<file path="src/rtl/pmic_pkg.sv">
// Shared constants for the power-management input path: parameter defaults and
// the channel assignment of the slide switches.
package pmic_pkg;
  localparam int unsigned N_CH_DEF            = 3;
  localparam int unsigned DEBOUNCE_CYCLES_DEF = 1_000_000;
  localparam int unsigned HOLD_CYCLES_DEF     = 100_000_000;

  localparam int unsigned CH_ON = 0;
  localparam int unsigned CH_LB = 1;
  localparam int unsigned CH_LP = 2;
endpackage

</file>
<file path="src/rtl/debounce_channel.sv">
// One switch bit: two-flop synchroniser, debounce filter, registered rise/fall
// pulses and a single long-hold pulse per high period.
import pmic_pkg::*;

module debounce_channel #(
  parameter int unsigned DEBOUNCE_CYCLES = DEBOUNCE_CYCLES_DEF,
  parameter int unsigned HOLD_CYCLES     = HOLD_CYCLES_DEF
) (
  input  logic clk,
  input  logic reset,
  input  logic sw_raw,
  output logic sw_stable,
  output logic sw_rise,
  output logic sw_fall,
  output logic sw_hold
);
  localparam int DB_W = $clog2(DEBOUNCE_CYCLES);
  localparam int HW   = $clog2(HOLD_CYCLES + 1);
  localparam logic [DB_W-1:0] DB_MAX   = DB_W'(DEBOUNCE_CYCLES - 1);
  localparam logic [HW-1:0]   HOLD_MAX = HW'(HOLD_CYCLES);
  localparam logic [HW-1:0]   HOLD_PRE = HW'(HOLD_CYCLES - 1);

  logic            sync1_q, sync2_q;
  logic [DB_W-1:0] db_cnt_q, db_cnt_d;
  logic            stable_q, stable_d;
  logic            rise_q, rise_d;
  logic            fall_q, fall_d;
  logic [HW-1:0]   hold_cnt_q, hold_cnt_d;
  logic            hold_q, hold_d;

  always_comb begin
    stable_d = stable_q;
    db_cnt_d = '0;
    // Any sample matching the accepted level restarts the stability window.
    if (sync2_q != stable_q) begin
      if (db_cnt_q == DB_MAX) stable_d = sync2_q;
      else                    db_cnt_d = db_cnt_q + DB_W'(1);
    end
    rise_d = stable_d & ~stable_q;
    fall_d = ~stable_d & stable_q;

    hold_cnt_d = '0;
    hold_d     = 1'b0;
    // Saturating at HOLD_MAX keeps the pulse from repeating within one high period.
    if (stable_q) begin
      hold_cnt_d = (hold_cnt_q == HOLD_MAX) ? hold_cnt_q : hold_cnt_q + HW'(1);
      hold_d     = (hold_cnt_q == HOLD_PRE);
    end
  end

  always_ff @(posedge clk) begin
    if (reset) begin
      sync1_q    <= 1'b0;
      sync2_q    <= 1'b0;
      db_cnt_q   <= '0;
      stable_q   <= 1'b0;
      rise_q     <= 1'b0;
      fall_q     <= 1'b0;
      hold_cnt_q <= '0;
      hold_q     <= 1'b0;
    end else begin
      sync1_q    <= sw_raw;
      sync2_q    <= sync1_q;
      db_cnt_q   <= db_cnt_d;
      stable_q   <= stable_d;
      rise_q     <= rise_d;
      fall_q     <= fall_d;
      hold_cnt_q <= hold_cnt_d;
      hold_q     <= hold_d;
    end
  end

  assign sw_stable = stable_q;
  assign sw_rise   = rise_q;
  assign sw_fall   = fall_q;
  assign sw_hold   = hold_q;
endmodule

</file>
<file path="src/rtl/switch_conditioner.sv">
// Conditions the raw slide switches (on, LB, LP) into clean levels and pulses
// for the power-management FSM; one independent debounce_channel per bit.
import pmic_pkg::*;

module switch_conditioner #(
  parameter int unsigned N_CH            = N_CH_DEF,
  parameter int unsigned DEBOUNCE_CYCLES = DEBOUNCE_CYCLES_DEF,
  parameter int unsigned HOLD_CYCLES     = HOLD_CYCLES_DEF
) (
  input  logic            clk,
  input  logic            reset,
  input  logic [N_CH-1:0] sw_raw,
  output logic [N_CH-1:0] sw_stable,
  output logic [N_CH-1:0] sw_rise,
  output logic [N_CH-1:0] sw_fall,
  output logic [N_CH-1:0] sw_hold
);
  for (genvar g = 0; g < int'(N_CH); g++) begin : g_ch
    debounce_channel #(
      .DEBOUNCE_CYCLES (DEBOUNCE_CYCLES),
      .HOLD_CYCLES     (HOLD_CYCLES)
    ) u_ch (
      .clk       (clk),
      .reset     (reset),
      .sw_raw    (sw_raw[g]),
      .sw_stable (sw_stable[g]),
      .sw_rise   (sw_rise[g]),
      .sw_fall   (sw_fall[g]),
      .sw_hold   (sw_hold[g])
    );
  end
endmodule

</file>
<file path="config.mk">
export PLATFORM = asap7
export DESIGN_NAME = switch_conditioner
export DESIGN_NICKNAME = d
export VERILOG_FILES = /design/src/rtl/pmic_pkg.sv /design/src/rtl/debounce_channel.sv /design/src/rtl/switch_conditioner.sv
export SDC_FILE = /design/constraint.sdc
export NUM_CORES = 1
export LEC_CHECK = 0
export ABC_CLOCK_PERIOD_IN_PS = 500
export BUFFER_PORTS_ARGS = -buffer_cell BUFx2_ASAP7_75t_R
export CAP_MARGIN = 25
export CORE_UTILIZATION = 38
export CORNER = TC
export CTS_BUF_LIST = BUFx2_ASAP7_75t_R
export CTS_CLUSTER_DIAMETER = 8
export DETAILED_ROUTE_END_ITERATION = 8
export PLACE_DENSITY = 0.58
export SKIP_LAST_GASP = 1
export SYNTH_ARGS = -nofsm -noshare
export SYNTH_HDL_FRONTEND = slang
export SYNTH_HIERARCHICAL = 1
export SYNTH_MINIMUM_KEEP_SIZE = 0
export SYNTH_SLANG_ARGS = --single-unit
</file>
<file path="constraint.sdc">
# times in ps, capacitances in fF
create_clock -name clk -period 500 [get_ports clk]
set_clock_uncertainty 15 [all_clocks]
set_input_delay 50 -clock clk [delete_from_list [all_inputs] [get_ports clk]]
set_output_delay 50 -clock clk [all_outputs]
set_load 5 [all_outputs]
</file>
==> results of run 1 <==
==> kinds of logic after synthesis <==
kind of cell / count (synthesis)
compound gates: 117
xor+xnor: 18
buf+inv: 108
flops: 159
simple gates: 423
==> per-layer routing <==
metal | GRT usage | up-vias
M1 | - | 3014
M2 | 0.1416 | 4028
M3 | 0.1144 | 212
M6 | 0 | 0
M4 | 0.01557 | 25
M7 | 0 | -
M5 | 0.01498 | 0
==> where the power goes <==
part           switching [uW]  internal [uW]  total, uW  leakage [uW]
sequential              0.903            373        374        0.0348
combinational            3.12           3.34       6.52        0.0606
clock                     148           50.3        199       0.00276
==> worst min-delay path: stages <==
cell and delay (ps):
BUFx2 14, BUFx2 33, OR5x1 29, OAI21x1 7
==> worst paths after layout <==
kind,from,end,slack [ps],depth (start not counted)
worst max-delay path,g_ch[2].u_ch/hold_cnt_q[0],g_ch[2].u_ch/hold_cnt_q[16],171,4
worst min-delay path,reset,g_ch[1].u_ch/sw_stable,10,4
worst max register to register,g_ch[2].u_ch/hold_cnt_q[0],g_ch[2].u_ch/hold_cnt_q[16],171,4
worst min register to register,g_ch[1].u_ch/sync1_q,g_ch[1].u_ch/sync2_q,27,1
==> per-stage QoR <==
stage               instance area (um^2)  total power [uW]  utilization  instances  hold WS, ps
floorplan                          115.0             395.1            -        825        30.50
global placement                   116.8             396.5       0.3899        933        34.16
detailed placement                 116.8             396.5       0.3899        933        34.12
CTS                                120.8             584.9       0.4033        976        3.161
global route                       121.0             596.7       0.4038        978        2.503
finish                             121.0             579.2       0.4038        978        9.914
==> layout make-up <==
cell class                 count  area share
multi-input combinational    558      0.5157
sequential                   159      0.3833
tap                          128     0.03086
inverter                      72     0.02604
timing repair buffer          29     0.01748
clock inverter                15     0.01639
clock buffer                  17     0.01025
==> layout by cell type (no fill, tap or decap), types with 21 or more instances in the layout <==
cell,instances
AND2x2,30
AND3x1,93
AND4x1,27
BUFx2,46
DFFHQNx1,159
INVx1,72
NAND2x1,54
NOR2x1,24
NOR3x1,27
OA31x2,21
OAI21x1,30
OR2x2,24
OR3x1,72
OR4x1,33
OR5x1,21
==> state kept, by name (all words and copies together) (netlist names) <==
register / cells
g_ch.u_ch/sw_fall: 3
g_ch.u_ch/sw_stable: 3
g_ch.u_ch/sw_hold: 3
g_ch.u_ch/hold_cnt_q: 81
g_ch.u_ch/sync2_q: 3
g_ch.u_ch/sync1_q: 3
g_ch.u_ch/sw_rise: 3
g_ch.u_ch/db_cnt_q: 60
==> timing repair <==
action                     CTS  global route
setup endpoints to repair    0             0
hold buffers                11             2
hold endpoints to repair    11             2
==> metrics, run 1 <==
Crit. End Element flop; Synth area leader DFFHQNx1; DIE AREA 376.3 um^2; top post-synthesis cells by count DFFHQNx1 (159), AND3x1 (93), INVx1 (72), OR3x1 (72), NAND2x1 (54); CTS clk-pin slew, worst paths 46 ps; Longest Clk Path Bufs 2; Post-CTS Repair Setup Buffers 0; grt ovf 0; M3 WL 882 um; Place WS 180.2 ps; via count 7279; Final Net Count 842; synthesized instance count 825; Layout area overhead 5.146%; area of the multi-input gates 62.37 um^2; CP Launch Type flop; CTS Sinks 159; Storage cell area 46.36 um^2; WP data arrival 384 ps; Final Max Slew Viols 0; asr flop ratio synth 0; fill count 1357; Hold WC Path Type in -> reg; die width 19.40 um; wl on M2 823 um; Period minus WS final 329.0 ps; synth top area cells DFFHQNx1 (40%), AND3x1 (7.1%), OR3x1 (5.5%), NAND2x1 (4.1%), OA31x2 (4.0%); Leak 0.09821 uW; Remaining DRCs 0; Power Density 4789 nW/um^2; Mapped Nets 830; H-tree levels 4; Core ar. 299.5 um^2; drt pass-1 iters 3; simple-gate share of the synthesized area 0.3574; Crit-path slowest cell DFFHQNx1; Final Routed Wirelength 1814 um; final setup fails 0; largest net degree at the start of global routing 23; Root Driver BUFx2; ys flop type DFFHQNx1; final hold vios 0; cells along the critical path OR5x1 -> OR3x1 -> OR4x1 -> AOI221x1; share of cells above drive strength 1 0.2341; most common cell in the netlist DFFHQNx1; worst vdd ir 1.461 mV; Yosys top cell area share 0.4030; M4 routed WL 80 um; Fmax 3040 MHz; max cap viols 0; WS Path Type reg -> reg; Crit path max-delay family simple AND/OR/NAND/NOR gates; syn avg cell area 0.1394 um^2; CTS tree done; largest family of logic cells by synthesized area simple AND/OR/NAND/NOR gates; # rows 64; die height 19.40 um; # port buffers 16; post_cts resized 0; Syn Std Cell Area 115.0 um^2; XOR/XNOR share of the synthesized area 0.02510; adder-cell area share of the yosys netlist 0; final cycle utilization of the critical path 0.6580; final worst slack 171.0 ps; CP max stage delay 80 ps; Global Route Usage Sum 0.05889; final RePlAce weighted congestion 0.5183; antenna-violating nets left 0; Worst Path Buf+Inv 0; Critical Path Fanout Max 13; diode count 0; Sum Neg Setup Slack 0 ps; CTS buffer count 17; count of cell types in the netlist 27; post-synthesis compound-gate area fraction 0.1597; DR vias/cell 7.443; worst slew pin tran 163.0 ps; worst rel slew slack 0.4907; worst skew pair latency 88 ps; DP HPWL 1215 um; DR WL/cell 1.855 um; uppermost layer routed M5; flops & latches, synth 159; DRT iter0 DRCs 147; Req. time, crit path 555 ps; first-pass GRT wire length 3025 um; register area share after synthesis 0.4030; Top-Level Pins 17; status completed; vias in the first global route 6676; Starting Density 0.3841; Syn. warnings 35; RSZ-0062 raised after global routing no
Power figures use the tool's default switching activity.
==> inputs of run 2 (changes only) <==
--- a/config.mk
+++ b/config.mk
@@ -5,7 +5,8 @@
 export SDC_FILE = /design/constraint.sdc
 export NUM_CORES = 1
 export LEC_CHECK = 0
-export ABC_CLOCK_PERIOD_IN_PS = 500
+export ABC_AREA = 1
+export ABC_CLOCK_PERIOD_IN_PS = 315
 export BUFFER_PORTS_ARGS = -buffer_cell BUFx2_ASAP7_75t_R
 export CAP_MARGIN = 25
 export CORE_UTILIZATION = 38
==> constraint.sdc (replaced) <==
# times in ps, capacitances in fF
create_clock -name clk -period 315 [get_ports clk]
set_clock_uncertainty 15 [all_clocks]
set_input_delay 31.5 -clock clk [delete_from_list [all_inputs] [get_ports clk]]
set_output_delay 31.5 -clock clk [all_outputs]
set_load 5 [all_outputs]
==> run 2 against run 1 <==
Against the previous run: register-to-register slack lost 150 ps; wire length grew 6.3%; critical path depth up 2; non-clock buffer count is 25 higher; setup slack worse by 150 ps; maximum frequency up 10%; area after synthesis rose by 8.9%; synthesized cell count is 27% higher; sequential power grew 59%; cell area up 12%; combinational power rose by 110%; cell count is 28% higher; critical path type unchanged.
==> metrics, run 2 <==
Largest regs g_ch.u_ch/hold_cnt_q x81, g_ch.u_ch/db_cnt_q x60; register with the most flip-flops g_ch.u_ch/hold_cnt_q; worst slew pin tran 79.79 ps (-83.17 ps); worst skew pair latency 90 ps (+2 ps); worst vdd ir 2.709 mV (+85%); post-synthesis compound-gate area fraction 0.09462 (-0.06507); Crit. End Element flop; Critical Path Fanout Max 8 (-5); commonest non-fill, non-tap cell in the layout NAND2x1; Remaining DRCs 0 (unchanged); die width 20.16 um (+3.9%); syn avg cell area 0.1196 um^2 (-14%); simple-gate share of the synthesized area 0.4483 (+0.09091); M4 routed WL 71 um (-11%); Final Routed Wirelength 1928 um (+6.3%); commonest non-fill, non-tap cells in the layout NAND2x1 (165), INVx1 (162), NOR2x1 (159), DFFHQNx1 (159), AND3x1 (114); synthesized instance count 1047 (+27%); asr flop ratio synth 0 (unchanged); final RePlAce weighted congestion 0.5299 (+2.2%); Synth area leader DFFHQNx1; first-pass GRT wire length 3291 um (+8.8%); Power Density 6965 nW/um^2 (+45%); share of cells above drive strength 1 0.1547 (-0.07938); adder-cell area share of the yosys netlist 0 (unchanged); largest net degree at the start of global routing 20 (-13%); CTS Sinks 159 (unchanged); via count 7779 (+6.9%); WP data arrival 356 ps (-28 ps); final hold vios 0 (unchanged); Root Driver BUFx2; max cap viols 0 (unchanged); count of cell types in the netlist 21 (-22%); Sum Neg Setup Slack 0 ps (unchanged); Period minus WS final 298.7 ps (-30.29 ps); Most Used Layer, Global Route M2; Mapped Nets 1052 (+27%); wl on M2 900 um (+9.4%); Layout area overhead 8.450%; Yosys top cell area share 0.3701 (-0.03293); placed cell area 130.6 um^2 (+12%); WS Path Type reg -> reg; top post-synthesis cells by count NAND2x1 (165), INVx1 (162), DFFHQNx1 (159), NOR2x1 (159), AND3x1 (114); Hold WC Path Type in -> reg; GRT M2 Usage 0.1451 (+0.003501); Req. time, crit path 372 ps (-183 ps); Starting Density 0.3886 (+0.004549); final setup fails 0 (unchanged); CP max stage delay 76 ps (-4 ps); CTS clk-pin slew, worst paths 49 ps (+3 ps); XOR/XNOR share of the synthesized area 0.01920 (-0.005891); worst rel slew slack 0.7507 (+0.2599); largest family of logic cells by synthesized area simple AND/OR/NAND/NOR gates; drt pass-1 iters 3 (unchanged); CTS tree done; Post-CTS Hold Buffers 17 (+6); diode count 0 (unchanged); DP HPWL 1447 um (+19%); post_cts resized 0 (unchanged); synth top area cells DFFHQNx1 (37%), NAND2x1 (12%), NOR2x1 (11%), AND3x1 (8.0%), INVx1 (5.7%); RSZ-0062 raised after global routing no; die height 20.16 um (+3.9%); M4 Track Usage GR 0.01701 (+0.001437); Post-CTS Repair Setup Buffers 0 (unchanged); Final Max Slew Viols 0 (unchanged); Global Route Usage Sum 0.06008 (+0.001192); DRT iter0 DRCs 155 (+5.4%); Longest Clk Path Bufs 2 (unchanged); Crit-path slowest cell DFFHQNx1; flops & latches, synth 159 (unchanged); Fmax 3348 MHz (+10%); max FFs per register 81 (unchanged); CP Launch Type flop; most common cell in the netlist NAND2x1; Core ar. 322.4 um^2 (+7.6%); most frequent CP cell NOR2x1; DIE AREA 406.3 um^2 (+8.0%); Syn Std Cell Area 125.3 um^2 (+8.9%); H-tree levels 4 (unchanged); GR Util M3 0.1176 (+0.003231); DR vias/cell 6.223 (-16%); Final Cell Area 135.9 um^2 (+12%); cells along the critical path NOR2x1 -> NAND2x1 -> NOR2x2 -> NAND3x1 -> XOR2x2 -> NOR2x1; vias in the first global route 7372 (+10%); Final Net Count 1110 (+32%); # port buffers 16 (unchanged); Top-Level Pins 17 (unchanged); # rows 66 (+3.1%); register area share after synthesis 0.3701 (-0.03293); final cycle utilization of the critical path 0.9482 (+0.2903); Syn. warnings 35 (unchanged); grt ovf 0 (unchanged); Leak 0.1111 uW (+13%); DR WL/cell 1.542 um (-17%); ys flop type DFFHQNx1; status completed; antenna-violating nets left 0 (unchanged); M3 WL 931 um (+5.6%); CTS buffer count 17 (unchanged)
[run 2: logic make-up (layout without fill, tap and decap cells)]
family | after synthesis | in the layout
AND/OR/NAND/NOR | 585 | 585
buffers and inverters | 177 | 248
XOR/XNOR | 15 | 15
AO/OA/AOI/OAI | 111 | 111
flip-flops | 159 | 159
[run 2: path summary, 6_finish.rpt]
path	from	to	depth (start not counted)	slack [ps]
worst max-delay path	g_ch[0].u_ch/hold_cnt_q[0]	g_ch[0].u_ch/hold_cnt_q[20]	6	16
worst min-delay path	reset	g_ch[0].u_ch/hold_cnt_q[13]	5	15
worst max register to register	g_ch[0].u_ch/hold_cnt_q[0]	g_ch[0].u_ch/hold_cnt_q[20]	6	16
worst min register to register	g_ch[1].u_ch/sync1_q	g_ch[1].u_ch/sync2_q	1	33
[run 2: critical path: cells and delay by family (launching register included)]
kind | cells | cell delay [ps]
xor+xnor | 1 | 38
flops | 1 | 76
simple gates | 5 | 150
[run 2: report_power, final]
group          switching [uW]  internal [uW]  total (uW)
Sequential               1.26            592         593
Clock                     253           86.0         339
Combinational            7.32           6.55        13.9
[run 2: through the flow]
step                      hold slack, ps  worst slack, ps  instances  total power, uW    util
after global placement             34.50            32.93       1199            631.7  0.4052
after CTS                          1.122            16.33       1248            955.1  0.4210
final                              15.41            16.31       1250            946.3  0.4214
after global routing               7.848            4.966       1250            975.2  0.4214
after detailed placement           34.58            26.05       1199            631.8  0.4052
after floorplan                    11.21            36.38       1047            628.7       -
[run 2: layout make-up]
type                       instances  area [um^2]
sequential                       159        46.36
timing repair buffer              54        4.272
tap                              132        3.849
inverter                         162        7.086
clock buffer                      17        1.239
fill                            1636        186.5
multi-input combinational        711        70.42
clock inverter                    15        2.624
[run 2: routing by layer]
layer  part of all wire  vias to the layer above
M7                    0                        -
M6                    0                        0
M5                0.012                        0
M4                0.037                       23
M3                 0.48                      139
M2                 0.47                     4187
M1                    -                     3430
